$ cat src/rtl/fraction_mult_arbiter.sv
// Round-robin arbiter/sequencer sharing one fraction_multiplier4 among NREQ clients.
// Build option MUL_TIMEOUT_EN adds a BUSY watchdog that aborts a stuck multiply with rsp_err.
module fraction_mult_arbiter #(
    parameter int NREQ           = 4,
    parameter int SETTLE_CYCLES  = 12,
    parameter int TIMEOUT_CYCLES = 32
) (
    input  logic                CLK,
    input  logic                RST,
    input  logic [NREQ-1:0]     req,
    input  logic [4*NREQ-1:0]   req_mplier,
    input  logic [4*NREQ-1:0]   req_mcand,
    output logic [NREQ-1:0]     gnt,
    output logic [NREQ-1:0]     rsp_valid,
    input  logic [NREQ-1:0]     rsp_ack,
    output logic [6:0]          rsp_product,
    output logic                rsp_err,
    output logic                mul_St,
    output logic [3:0]          mul_Mplier,
    output logic [3:0]          mul_Mcand,
    input  logic [6:0]          mul_Product,
    input  logic                mul_Done,
    output logic [2:0]          dbg_state
);

    localparam int IW = (NREQ > 1) ? $clog2(NREQ) : 1;
    localparam int SW = $clog2(SETTLE_CYCLES + 1);
    localparam logic [SW-1:0] SETTLE_LAST = SW'(SETTLE_CYCLES);
    localparam logic [IW:0]   NREQ_W      = (IW+1)'(NREQ);
    localparam logic [IW-1:0] LAST_IDX    = IW'(NREQ - 1);

    typedef enum logic [2:0] {
        S_SETTLE = 3'd0,
        S_IDLE   = 3'd1,
        S_START  = 3'd2,
        S_BUSY   = 3'd3,
        S_RESP   = 3'd4,
        S_DRAIN  = 3'd5
    } state_t;

    state_t          r_state;
    logic [SW-1:0]   r_settle_cnt;
    logic [IW-1:0]   r_ptr;
    logic [IW-1:0]   r_idx;

    logic [2*NREQ-1:0] w_req_dbl;
    logic [NREQ-1:0]   w_req_rot;
    logic [IW-1:0]     w_off;
    logic [IW:0]       w_sum;
    logic [IW-1:0]     w_pick;
    logic              w_found;
    logic [3:0]        w_mplier_arr [NREQ];
    logic [3:0]        w_mcand_arr  [NREQ];

    function automatic logic [NREQ-1:0] onehot(input logic [IW-1:0] i);
        return {{(NREQ-1){1'b0}}, 1'b1} << i;
    endfunction

    genvar g;
    generate
        for (g = 0; g < NREQ; g++) begin : g_ops
            assign w_mplier_arr[g] = req_mplier[4*g +: 4];
            assign w_mcand_arr[g]  = req_mcand[4*g +: 4];
        end
    endgenerate

    // Rotate so bit 0 is the pointer position; the lowest set bit is the winner.
    assign w_req_dbl = {req, req} >> r_ptr;
    assign w_req_rot = w_req_dbl[NREQ-1:0];
    assign w_found   = |req;

    always_comb begin
        w_off = '0;
        for (int k = NREQ - 1; k >= 0; k--) begin
            if (w_req_rot[k]) w_off = IW'(k);
        end
    end

    assign w_sum     = {1'b0, r_ptr} + {1'b0, w_off};
    assign w_pick    = (w_sum >= NREQ_W) ? IW'(w_sum - NREQ_W) : w_sum[IW-1:0];
    assign dbg_state = r_state;

`ifdef MUL_TIMEOUT_EN
    localparam logic [7:0] TIMEOUT_LAST = 8'(TIMEOUT_CYCLES - 1);
    logic [7:0] r_busy_cnt;
    logic       r_err;
    logic       r_timed_out;
    assign rsp_err = r_err;
`else
    assign rsp_err = 1'b0;
`endif

    // Handshakes: gnt is a one-cycle pulse meaning the operands were captured;
    // rsp_valid holds with rsp_product until the matching rsp_ack bit is seen high.
    always_ff @(posedge CLK) begin
        if (RST) begin
            r_state      <= S_SETTLE;
            r_settle_cnt <= '0;
            r_ptr        <= '0;
            r_idx        <= '0;
            gnt          <= '0;
            rsp_valid    <= '0;
            rsp_product  <= '0;
            mul_St       <= 1'b0;
            mul_Mplier   <= '0;
            mul_Mcand    <= '0;
`ifdef MUL_TIMEOUT_EN
            r_busy_cnt   <= '0;
            r_err        <= 1'b0;
            r_timed_out  <= 1'b0;
`endif
        end else begin
            gnt    <= '0;
            mul_St <= 1'b0;
            case (r_state)
                S_SETTLE: begin
                    // The multiplier has no reset; it must be idle before it can accept St.
                    if (r_settle_cnt != SETTLE_LAST) begin
                        r_settle_cnt <= r_settle_cnt + 1'b1;
                    end else if (!mul_Done) begin
                        r_state <= S_IDLE;
                    end
                end
                S_IDLE: begin
                    if (w_found) begin
                        mul_Mplier <= w_mplier_arr[w_pick];
                        mul_Mcand  <= w_mcand_arr[w_pick];
                        r_idx      <= w_pick;
                        gnt        <= onehot(w_pick);
                        r_state    <= S_START;
                    end
                end
                S_START: begin
                    if (!mul_Done) begin
                        mul_St  <= 1'b1;
                        r_state <= S_BUSY;
`ifdef MUL_TIMEOUT_EN
                        r_busy_cnt <= '0;
`endif
                    end
                end
                S_BUSY: begin
                    if (mul_Done) begin
                        rsp_product <= mul_Product;
                        rsp_valid   <= onehot(r_idx);
                        r_state     <= S_RESP;
`ifdef MUL_TIMEOUT_EN
                    end else if (r_busy_cnt == TIMEOUT_LAST) begin
                        rsp_product <= '0;
                        rsp_valid   <= onehot(r_idx);
                        r_err       <= 1'b1;
                        r_timed_out <= 1'b1;
                        r_state     <= S_RESP;
                    end else begin
                        r_busy_cnt <= r_busy_cnt + 1'b1;
`endif
                    end
                end
                S_RESP: begin
                    if (|(rsp_ack & rsp_valid)) begin
                        rsp_valid <= '0;
                        r_ptr     <= (r_idx == LAST_IDX) ? '0 : r_idx + 1'b1;
`ifdef MUL_TIMEOUT_EN
                        r_err <= 1'b0;
                        if (r_timed_out) begin
                            r_timed_out  <= 1'b0;
                            r_settle_cnt <= '0;
                            r_state      <= S_SETTLE;
                        end else begin
                            r_state <= S_DRAIN;
                        end
`else
                        r_state <= S_DRAIN;
`endif
                    end
                end
                S_DRAIN: r_state <= S_IDLE;
                default: r_state <= S_SETTLE;
            endcase
        end
    end

endmodule

$ cat config.mk
export PLATFORM = asap7
export DESIGN_NAME = fraction_mult_arbiter
export DESIGN_NICKNAME = d
export VERILOG_FILES = /design/src/rtl/fraction_mult_arbiter.sv
export SDC_FILE = /design/constraint.sdc
export NUM_CORES = 1
export LEC_CHECK = 0
export ABC_CLOCK_PERIOD_IN_PS = 490
export BUFFER_PORTS_ARGS = -buffer_cell BUFx2_ASAP7_75t_R
export CAP_MARGIN = 5
export CORE_MARGIN = 1
export CORE_UTILIZATION = 51
export CORNER = WC
export CTS_BUF_LIST = BUFx16f_ASAP7_75t_R
export DETAILED_ROUTE_END_ITERATION = 7
export PLACE_DENSITY = 0.91
export SLEW_MARGIN = 20
export SYNTH_ARGS = -nofsm -noshare
export SYNTH_HDL_FRONTEND = slang
export SYNTH_SLANG_ARGS = --single-unit
export TNS_END_PERCENT = 10
$ cat constraint.sdc
# times in ps, capacitances in fF
create_clock -name CLK -period 490 [get_ports CLK]
set_clock_uncertainty 10 [all_clocks]
set_input_delay 98 -clock CLK [delete_from_list [all_inputs] [get_ports CLK]]
set_output_delay 98 -clock CLK [all_outputs]
set_load 1 [all_outputs]
==> flow_summary.json, run 1 <==
{
  "cts_setup_buffers": 0,
  "gp_congestion": 0.519,
  "fin_setup_tns_ps": 0,
  "die_h_um": 9.39,
  "leakage_nw": 474,
  "power_mw": 0.232,
  "dp_hpwl_um": 445,
  "grt_max_degree": 20,
  "cts.repair.resized": 0,
  "viasPerCell": 6.51,
  "post_dp_cell_area_um2": 33.7,
  "criticalPathCategory": "reg -> reg",
  "numCtsBuffers": 5,
  "die_x_um": 9.39,
  "outcome": "complete, no violations",
  "wl_per_cell_um": 1.64,
  "cpMaxStageDelayCell": "DFFHQNx1",
  "vias": 2312,
  "critPathRequiredTime_ps": 513,
  "rows": 27,
  "grt_usage_pct": 8.36,
  "ys.flop_type": "DFFHQNx1",
  "grt_overflow": 0,
  "min_path_type": "in -> reg",
  "ys_ff_latch": 35,
  "diodes": 0,
  "irDropWorstVdd_uv": 2500,
  "clk_pin_slew_ps": 14,
  "drtIter0Drc": 53,
  "worst_slew_pin_slew_ps": 114,
  "synthDistinctLibCells": 27,
  "synth_top_area_share_pct": 36.6,
  "io_pins": 78,
  "hold_buffers": 0,
  "period_needed_ps": 426,
  "areaGrowthSynthToFinish_pct": 27.2,
  "design_area_um2": 35.4,
  "worstPathArrival_ps": 449,
  "clkSinkCount": 35,
  "synthCells": 234,
  "synth_area_leaders": "DFFHQNx1 37%, AND3x1 7.8%, AO21x1 6.9%",
  "clock_latency_ps": 55,
  "whs_ps": 81.8,
  "root_buffer": "BUFx16f",
  "maxCapViolCount": 0,
  "top_layer": "M5",
  "m4_length_um": 54,
  "cp_max_fo": 11,
  "grt_pass1_wl_um": 949,
  "synth_seq_area_share_pct": 36.6,
  "yosys.area.top_type": "DFFHQNx1",
  "crit_chain": "INVx1 -> OR3x1 -> AO32x1 -> NOR2x1 -> AO222x2",
  "m2_length_um": 205,
  "clock.fmax_mhz": 2350,
  "rsz0062_at_grt": "no",
  "core_area_um2": 53.5,
  "drc": 0,
  "pwr_density_cell_nw_per_um2": 6550,
  "fin_crit_sh_pct": 86.9,
  "wl_m3_um": 266,
  "postRouteAntennaNets": 0,
  "wl_um": 583,
  "hold_viol": 0,
  "cts.path.max_buffers": 2,
  "initial_core_util_pct": 52.0,
  "cts_tree": "built",
  "crit_path_start_kind": "flip-flop",
  "drive_gt1_share_pct": 41.5,
  "htreeDepth": 2,
  "syn_area_um2": 27.9,
  "critPathMaxStageDelay_ps": 112,
  "nets": 350,
  "finalSetupViolCount": 0,
  "synthArstFlopShare_pct": 0,
  "dieArea_um2": 88.2,
  "end_kind": "flip-flop",
  "firstDrtPassIters": 2,
  "grt_pass1_vias": 2304,
  "avgSynthCellArea_um2": 0.119,
  "slew_viol_final": 0,
  "portBuffers": 76,
  "yosysWarningCount": 1,
  "relSlewSlack_pct": 64.4,
  "syn-num-nets": 284
}
-- sequential cells by signal, summed over array words and instances, names as in the netlist --
register	cells
mul_Mplier	4
r_idx	2
dbg_state	3
gnt	4
rsp_valid	4
mul_Mcand	4
r_settle_cnt	4
rsp_product	7
r_ptr	2
mul_St	1
-- cell usage in the layout, fill, tap and decap left out, drive strengths merged --
master	Yosys	layout
XOR2	2	2
BUF	22	86
DFFHQN	35	35
AND4	1	1
NOR3	1	1
INV	39	42
OA21	8	8
OR2	2	2
AO32	1	1
AND2	3	3
NOR2	10	10
OA211	12	12
AO22	4	4
OR3	8	8
AND3	25	25
OR4	7	7
XNOR2	1	1
AOI21	3	3
OAI21	2	2
NAND2	15	15
AOI211	2	2
AO21	22	22
AO222	8	8
TIELO	1	1
-- worst paths after layout --
check | slack [ps] | to | startpoint | cells after the start
max | 64 | mul_Mcand[0] | r_ptr[1] | 5
min | 82 | dbg_state[2] | RST | 2
max reg2reg | 64 | mul_Mcand[0] | r_ptr[1] | 5
min reg2reg | 92 | rsp_valid[3] | rsp_valid[3] | 2
-- synthesized netlist by cell type, types with 4 or more instances --
library cell and count:
INVx1 39, DFFHQNx1 35, AND3x1 25, AO21x1 22, BUFx2 19, NAND2x1 14
OA211x2 12, NOR2x1 10, AO222x2 8, OA21x2 8, OR3x1 8, OR4x1 7
AO22x1 4
-- critical path, delay by kind of cell, from the launching register on --
kind | cells | cell delay (ps)
AND/OR/NAND/NOR | 2 | 112
AO/OA/AOI/OAI | 2 | 123
buffers and inverters | 1 | 45
flip-flops | 1 | 112
-- logic make-up after synthesis --
group / Yosys count / synth area share (%)
DFF: 35 / 36.6
AOI/OAI and AO/OA: 62 / 25.5
other: 1 / 0.157
xor gates and xnor gates: 3 / 1.73
buffers and inverters: 61 / 12.5
and+or+nand+nor: 72 / 23.5
-- final cells by class --
cell class / instances / area, um2
flip-flops and latches: 35 / 10.2
clock buffers: 5 / 1.60
well taps: 54 / 1.57
fillers: 252 / 18.1
multi-input cells: 137 / 14.1
repair buffers: 81 / 5.99
tie cells: 1 / 0.0437
inverters: 39 / 1.71
clock inverters: 3 / 0.160
-- through the flow --
step / instances / setup slack [ps] / utilization [%]
after floorplan: 234 / 39.2 / -
after global placement: 347 / 38.9 / 62.9
after detailed placement: 347 / 30.3 / 62.9
after CTS: 355 / 72.4 / 66.2
after global routing: 355 / 53.1 / 66.2
final: 355 / 64.3 / 66.2
-- power breakdown --
| group | switching [mW] | internal (mW) | total, mW | leakage (nW) |
|---|---|---|---|---|
| logic | 0.0269 | 0.0317 | 0.0590 | 347 |
| registers | 0.00695 | 0.0829 | 0.0900 | 89.5 |
| clock network | 0.0272 | 0.0560 | 0.0833 | 37.1 |
| total | 0.0611 | 0.171 | 0.232 | 474 |
-- per-layer routing --
metal  GRT usage [%]  vias to the layer above
M1                 -                      926
M2              16.1                     1175
M3              16.0                      158
M4              3.31                       53
M5              5.84                        0
M6                 0                        0
M7                 0                        -
Note: power is estimated with default switching activity, not from simulation.
==> run 2, diff against run 1 <==
- CAP_MARGIN: 5 -> 15
- CORE_ASPECT_RATIO: default -> 1.25
- SLEW_MARGIN: 20 -> 40
==> flow_summary.json, run 2 (synthesis gave the netlist of run 1 again) <==
{
  "worstPathArrival_ps": 434,
  "relSlewSlack_pct": 66.3,
  "end_kind": "flip-flop",
  "criticalPathCategory": "reg -> reg",
  "areaGrowthSynthToFinish_pct": 27.9,
  "nets": 351,
  "crit_chain": "INVx1 -> OR4x1 -> BUFx2 -> NAND2x1 -> OA211x2",
  "top_register": "rsp_product",
  "clkSinkCount": 35,
  "leakage_nw": 474,
  "fin_crit_sh_pct": 83.2,
  "cts.path.max_buffers": 2,
  "final_cell_mix": "81 x BUFx2, 39 x INVx1, 35 x DFFHQNx1",
  "grt_overflow": 0,
  "startpoint": "dbg_state[2]",
  "clock.fmax_mhz": 2450,
  "initial_core_util_pct": 52.6,
  "hold_buffers": 0,
  "grt_max_degree": 20,
  "maxCapViolCount": 0,
  "firstDrtPassIters": 4,
  "cpMaxStageDelayCell": "DFFHQNx1",
  "min_path_type": "in -> reg",
  "numCtsBuffers": 5,
  "dp_hpwl_um": 440,
  "rows": 30,
  "grt_pass1_wl_um": 943,
  "viasPerCell": 6.22,
  "drc": 0,
  "grt_pass1_vias": 2253,
  "finalSetupViolCount": 0,
  "diodes": 0,
  "r2r_setup_slack_ps": 82,
  "min_from": "RST",
  "rr_startpoint": "dbg_state[2]",
  "pwr_density_cell_nw_per_um2": 6530,
  "crit_path_start_kind": "flip-flop",
  "period_needed_ps": 408,
  "largest_reg_flops": 7,
  "critPathBufInv": 2,
  "outcome": "complete, no violations",
  "final_util_pct": 67.3,
  "drtIter0Drc": 32,
  "clk_pin_slew_ps": 15,
  "gp_congestion": 0.508,
  "slew_viol_final": 0,
  "core_area_um2": 52.9,
  "worst_slew_pin_slew_ps": 108,
  "root_buffer": "BUFx16f",
  "wl_um": 560,
  "fin_setup_tns_ps": 0,
  "hold_viol": 0,
  "critPathMaxStageDelay_ps": 102,
  "crit_family": "buffers and inverters",
  "grt_usage_pct": 8.07,
  "drive_gt1_share_pct": 42.1,
  "cts_tree": "built",
  "die_x_um": 8.61,
  "cts_setup_buffers": 0,
  "htreeDepth": 2,
  "postRouteAntennaNets": 0,
  "cts.repair.resized": 0,
  "irDropWorstVdd_uv": 2420,
  "vias": 2253,
  "clock_latency_ps": 55,
  "critPathRequiredTime_ps": 516,
  "wl_per_cell_um": 1.55,
  "mostFrequentLayoutCell": "BUFx2",
  "portBuffers": 76,
  "cp_max_fo": 14,
  "die_h_um": 10.3,
  "dieArea_um2": 88.4,
  "rsz0062_at_grt": "no",
  "io_pins": 78
}
==> run 2: changes by cell type in the layout (fill, tap and decap cells not counted) <==
cell / change
BUFx2: +2
INVx3: +1
BUFx6f: -1
INVx1: -1
==> run 2: where the power goes <==
| part | switching, mW | internal [mW] |
|---|---|---|
| Clock | 0.0283 | 0.0564 |
| Sequential | 0.00697 | 0.0829 |
| Combinational | 0.0260 | 0.0316 |
==> run 2: worst paths after layout <==
path / endpoint / cells after the start
min reg2reg: rsp_valid[2] / 2
min: dbg_state[2] / 2
max reg2reg: rsp_product[4] / 5
max: rsp_product[4] / 5
==> run 2: worst reg2reg max path: stages (launching register included) <==
cell,delay [ps]
DFFHQNx1,102
INVx1,45
OR4x1,89
BUFx2,74
NAND2x1,28
OA211x2,41
==> run 2: layout make-up <==
type,count,area [um2]
tap,60,1.75
timing repair buffer,82,5.99
clock buffer,5,1.60
clock inverter,3,0.190
sequential,35,10.2
fill,272,17.3
tie,1,0.0437
multi-input combinational,137,14.1
inverter,39,1.71
==> run 2: per-layer routing <==
layer  up-vias  wire (um)  GRT usage [%]  part of all wire (%)
M1         928          -              -                     -
M2        1139        185           14.4                    33
M3         145        275           16.2                    49
M4          41         68           5.20                    12
M5           0         31           3.79                   5.5
M6           0          0              0                     0
M7           -          0              0                     0
==> run 2: per-stage QoR <==
stage          power, mW  instances  instance area (um2)  setup slack [ps]  hold WS [ps]
3_3_place_gp       0.148        354                 33.8              39.7          92.5
3_5_place_dp       0.149        354                 33.8              33.7          93.0
6_report           0.233        362                 35.6              82.3          79.3
2_1_floorplan      0.136        234                 27.9              39.2          89.1
4_1_cts            0.233        362                 35.6              84.8          78.3
5_1_grt            0.240        362                 35.6              68.7          80.8
==> run 3, diff against run 2 <==
- ABC_CLOCK_PERIOD_IN_PS: 490 -> 395
- clock period: 490 -> 395 ps (I/O delays scaled with it)
==> flow_summary.json, run 3 (synthesis gave the netlist of run 1 again) <==
{
  "gp_congestion": 0.510,
  "root_buffer": "BUFx16f",
  "clkPwrFrac_pct": 35.7,
  "worst_path_most_repeated_cell": "AND3x1",
  "portBuffers": 76,
  "period_needed_ps": 394,
  "viasPerCell": 6.17,
  "areaGrowthSynthToFinish_pct": 34.6,
  "io_pins": 78,
  "pwr-share-comb_pct": 27.9,
  "mostFrequentLayoutCell": "BUFx2",
  "cts.repair.resized": 0,
  "fin_crit_sh_pct": 99.7,
  "wl_m3_um": 310,
  "crit_chain": "OR3x1 -> AND3x1 -> AOI21x1 -> BUFx6f -> AND3x1 -> AO21x1 -> AO222x2",
  "clock_latency_ps": 55,
  "grt_pass1_vias": 2477,
  "largest_reg_flops": 7,
  "power.internal_mw": 0.220,
  "clk_pin_slew_ps": 15,
  "cts.path.max_buffers": 2,
  "end_kind": "flip-flop",
  "irDropWorstVdd_uv": 2810,
  "clock.fmax_mhz": 2540,
  "finalSetupViolCount": 0,
  "core_area_um2": 52.9,
  "critPathMaxStageDelay_ps": 93,
  "p_switching_mw": 0.0806,
  "p_seq_share_pct": 36.4,
  "rsz0062_at_grt": "yes",
  "cp_max_fo": 15,
  "criticalPathCategory": "reg -> reg",
  "dp_hpwl_um": 495,
  "slew_viol_final": 0,
  "firstDrtPassIters": 3,
  "postRouteAntennaNets": 0,
  "min_path_type": "in -> reg",
  "clkSinkCount": 35,
  "m2_length_um": 189,
  "worst_slew_pin_slew_ps": 108,
  "p_sw_share_pct": 26.8,
  "critPathRequiredTime_ps": 420,
  "r2r_setup_slack_ps": 1,
  "fin_ws_ps": 1.21,
  "numCtsBuffers": 5,
  "htreeDepth": 2,
  "dieArea_um2": 88.4,
  "grt_overflow": 0,
  "m4_length_um": 71,
  "wl_um": 609,
  "relSlewSlack_pct": 66.1,
  "hold_buffers": 0,
  "whs_ps": 65.6,
  "initial_core_util_pct": 52.6,
  "vias": 2368,
  "nets": 373,
  "leakage_nw": 509,
  "fin_setup_tns_ps": 0,
  "crit_family": "simple AND/OR/NAND/NOR gates",
  "top_layer": "M5",
  "outcome": "complete, no violations",
  "rows": 30,
  "top_register": "rsp_product",
  "wl_per_cell_um": 1.59,
  "pwr_density_cell_nw_per_um2": 8020,
  "crit_path_start_kind": "flip-flop",
  "drc": 0,
  "critPathBufInv": 1,
  "die_h_um": 10.3,
  "drive_gt1_share_pct": 46.0,
  "place_worst_setup_slack_ps": -28.7,
  "diodes": 0,
  "cpMaxStageDelayCell": "DFFHQNx1",
  "drtIter0Drc": 45,
  "final_cell_mix": "99 x BUFx2, 39 x INVx1, 35 x DFFHQNx1",
  "die_x_um": 8.61,
  "maxCapViolCount": 0,
  "worstPathArrival_ps": 419,
  "hold_viol": 0,
  "grt_usage_pct": 8.69,
  "cts_tree": "built",
  "grt_max_degree": 20,
  "grt_pass1_wl_um": 998
}
==> run 3: routing by layer <==
| layer | track usage, % | vias to the layer above |
|---|---|---|
| M4 | 5.02 | 42 |
| M3 | 18.6 | 158 |
| M1 | - | 972 |
| M7 | 0 | - |
| M6 | 0 | 0 |
| M2 | 14.2 | 1196 |
| M5 | 4.65 | 0 |
==> run 3: worst reg2reg max path: stages, from the launching register on <==
cell,delay [ps]
DFFHQNx1,93
OR3x1,53
AND3x1,28
AOI21x1,39
BUFx6f,47
AND3x1,40
AO21x1,26
AO222x2,38
==> run 3: final timing paths <==
check / cells past startpoint / end / start
max reg2reg: 7 / mul_Mcand[3] / r_ptr[0]
min reg2reg: 2 / rsp_valid[2] / rsp_valid[2]
max: 7 / mul_Mcand[3] / r_ptr[0]
min: 2 / rsp_product[3] / mul_Product[3]
==> run 3: area by class of cell <==
class / instances / area, um2
Tie cell: 1 / 0.0437
Inverter: 39 / 1.71
Timing Repair Buffer: 104 / 7.83
Fill cell: 260 / 15.4
Multi-Input combinational cell: 137 / 14.1
Tap cell: 60 / 1.75
Clock buffer: 5 / 1.60
Clock inverter: 3 / 0.233
Sequential cell: 35 / 10.2
==> run 3: power by group through the flow <==
stage / clock network [mW] / registers [mW] / logic [mW]
after floorplan: 0 / 0.111 / 0.0572
after global placement: 0 / 0.112 / 0.0802
after detailed placement: 0 / 0.112 / 0.0822
after CTS: 0.108 / 0.110 / 0.0828
after global routing: 0.110 / 0.110 / 0.0872
final: 0.107 / 0.110 / 0.0838
==> run 3: what timing repair did <==
item | CTS | global route
setup buffers | 0 | 2
endpoints found under the hold margin | 0 | 0
endpoints found under the setup margin | 0 | 13
==> run 3: metrics by stage <==
| step | total power [mW] | util (%) | instances | instance area, um2 |
|---|---|---|---|---|
| after global routing | 0.307 | 70.9 | 384 | 37.5 |
| after global placement | 0.192 | 67.1 | 374 | 35.5 |
| after detailed placement | 0.194 | 67.1 | 374 | 35.5 |
| after floorplan | 0.168 | - | 234 | 27.9 |
| final | 0.301 | 70.9 | 384 | 37.5 |
| after CTS | 0.300 | 70.6 | 382 | 37.4 |
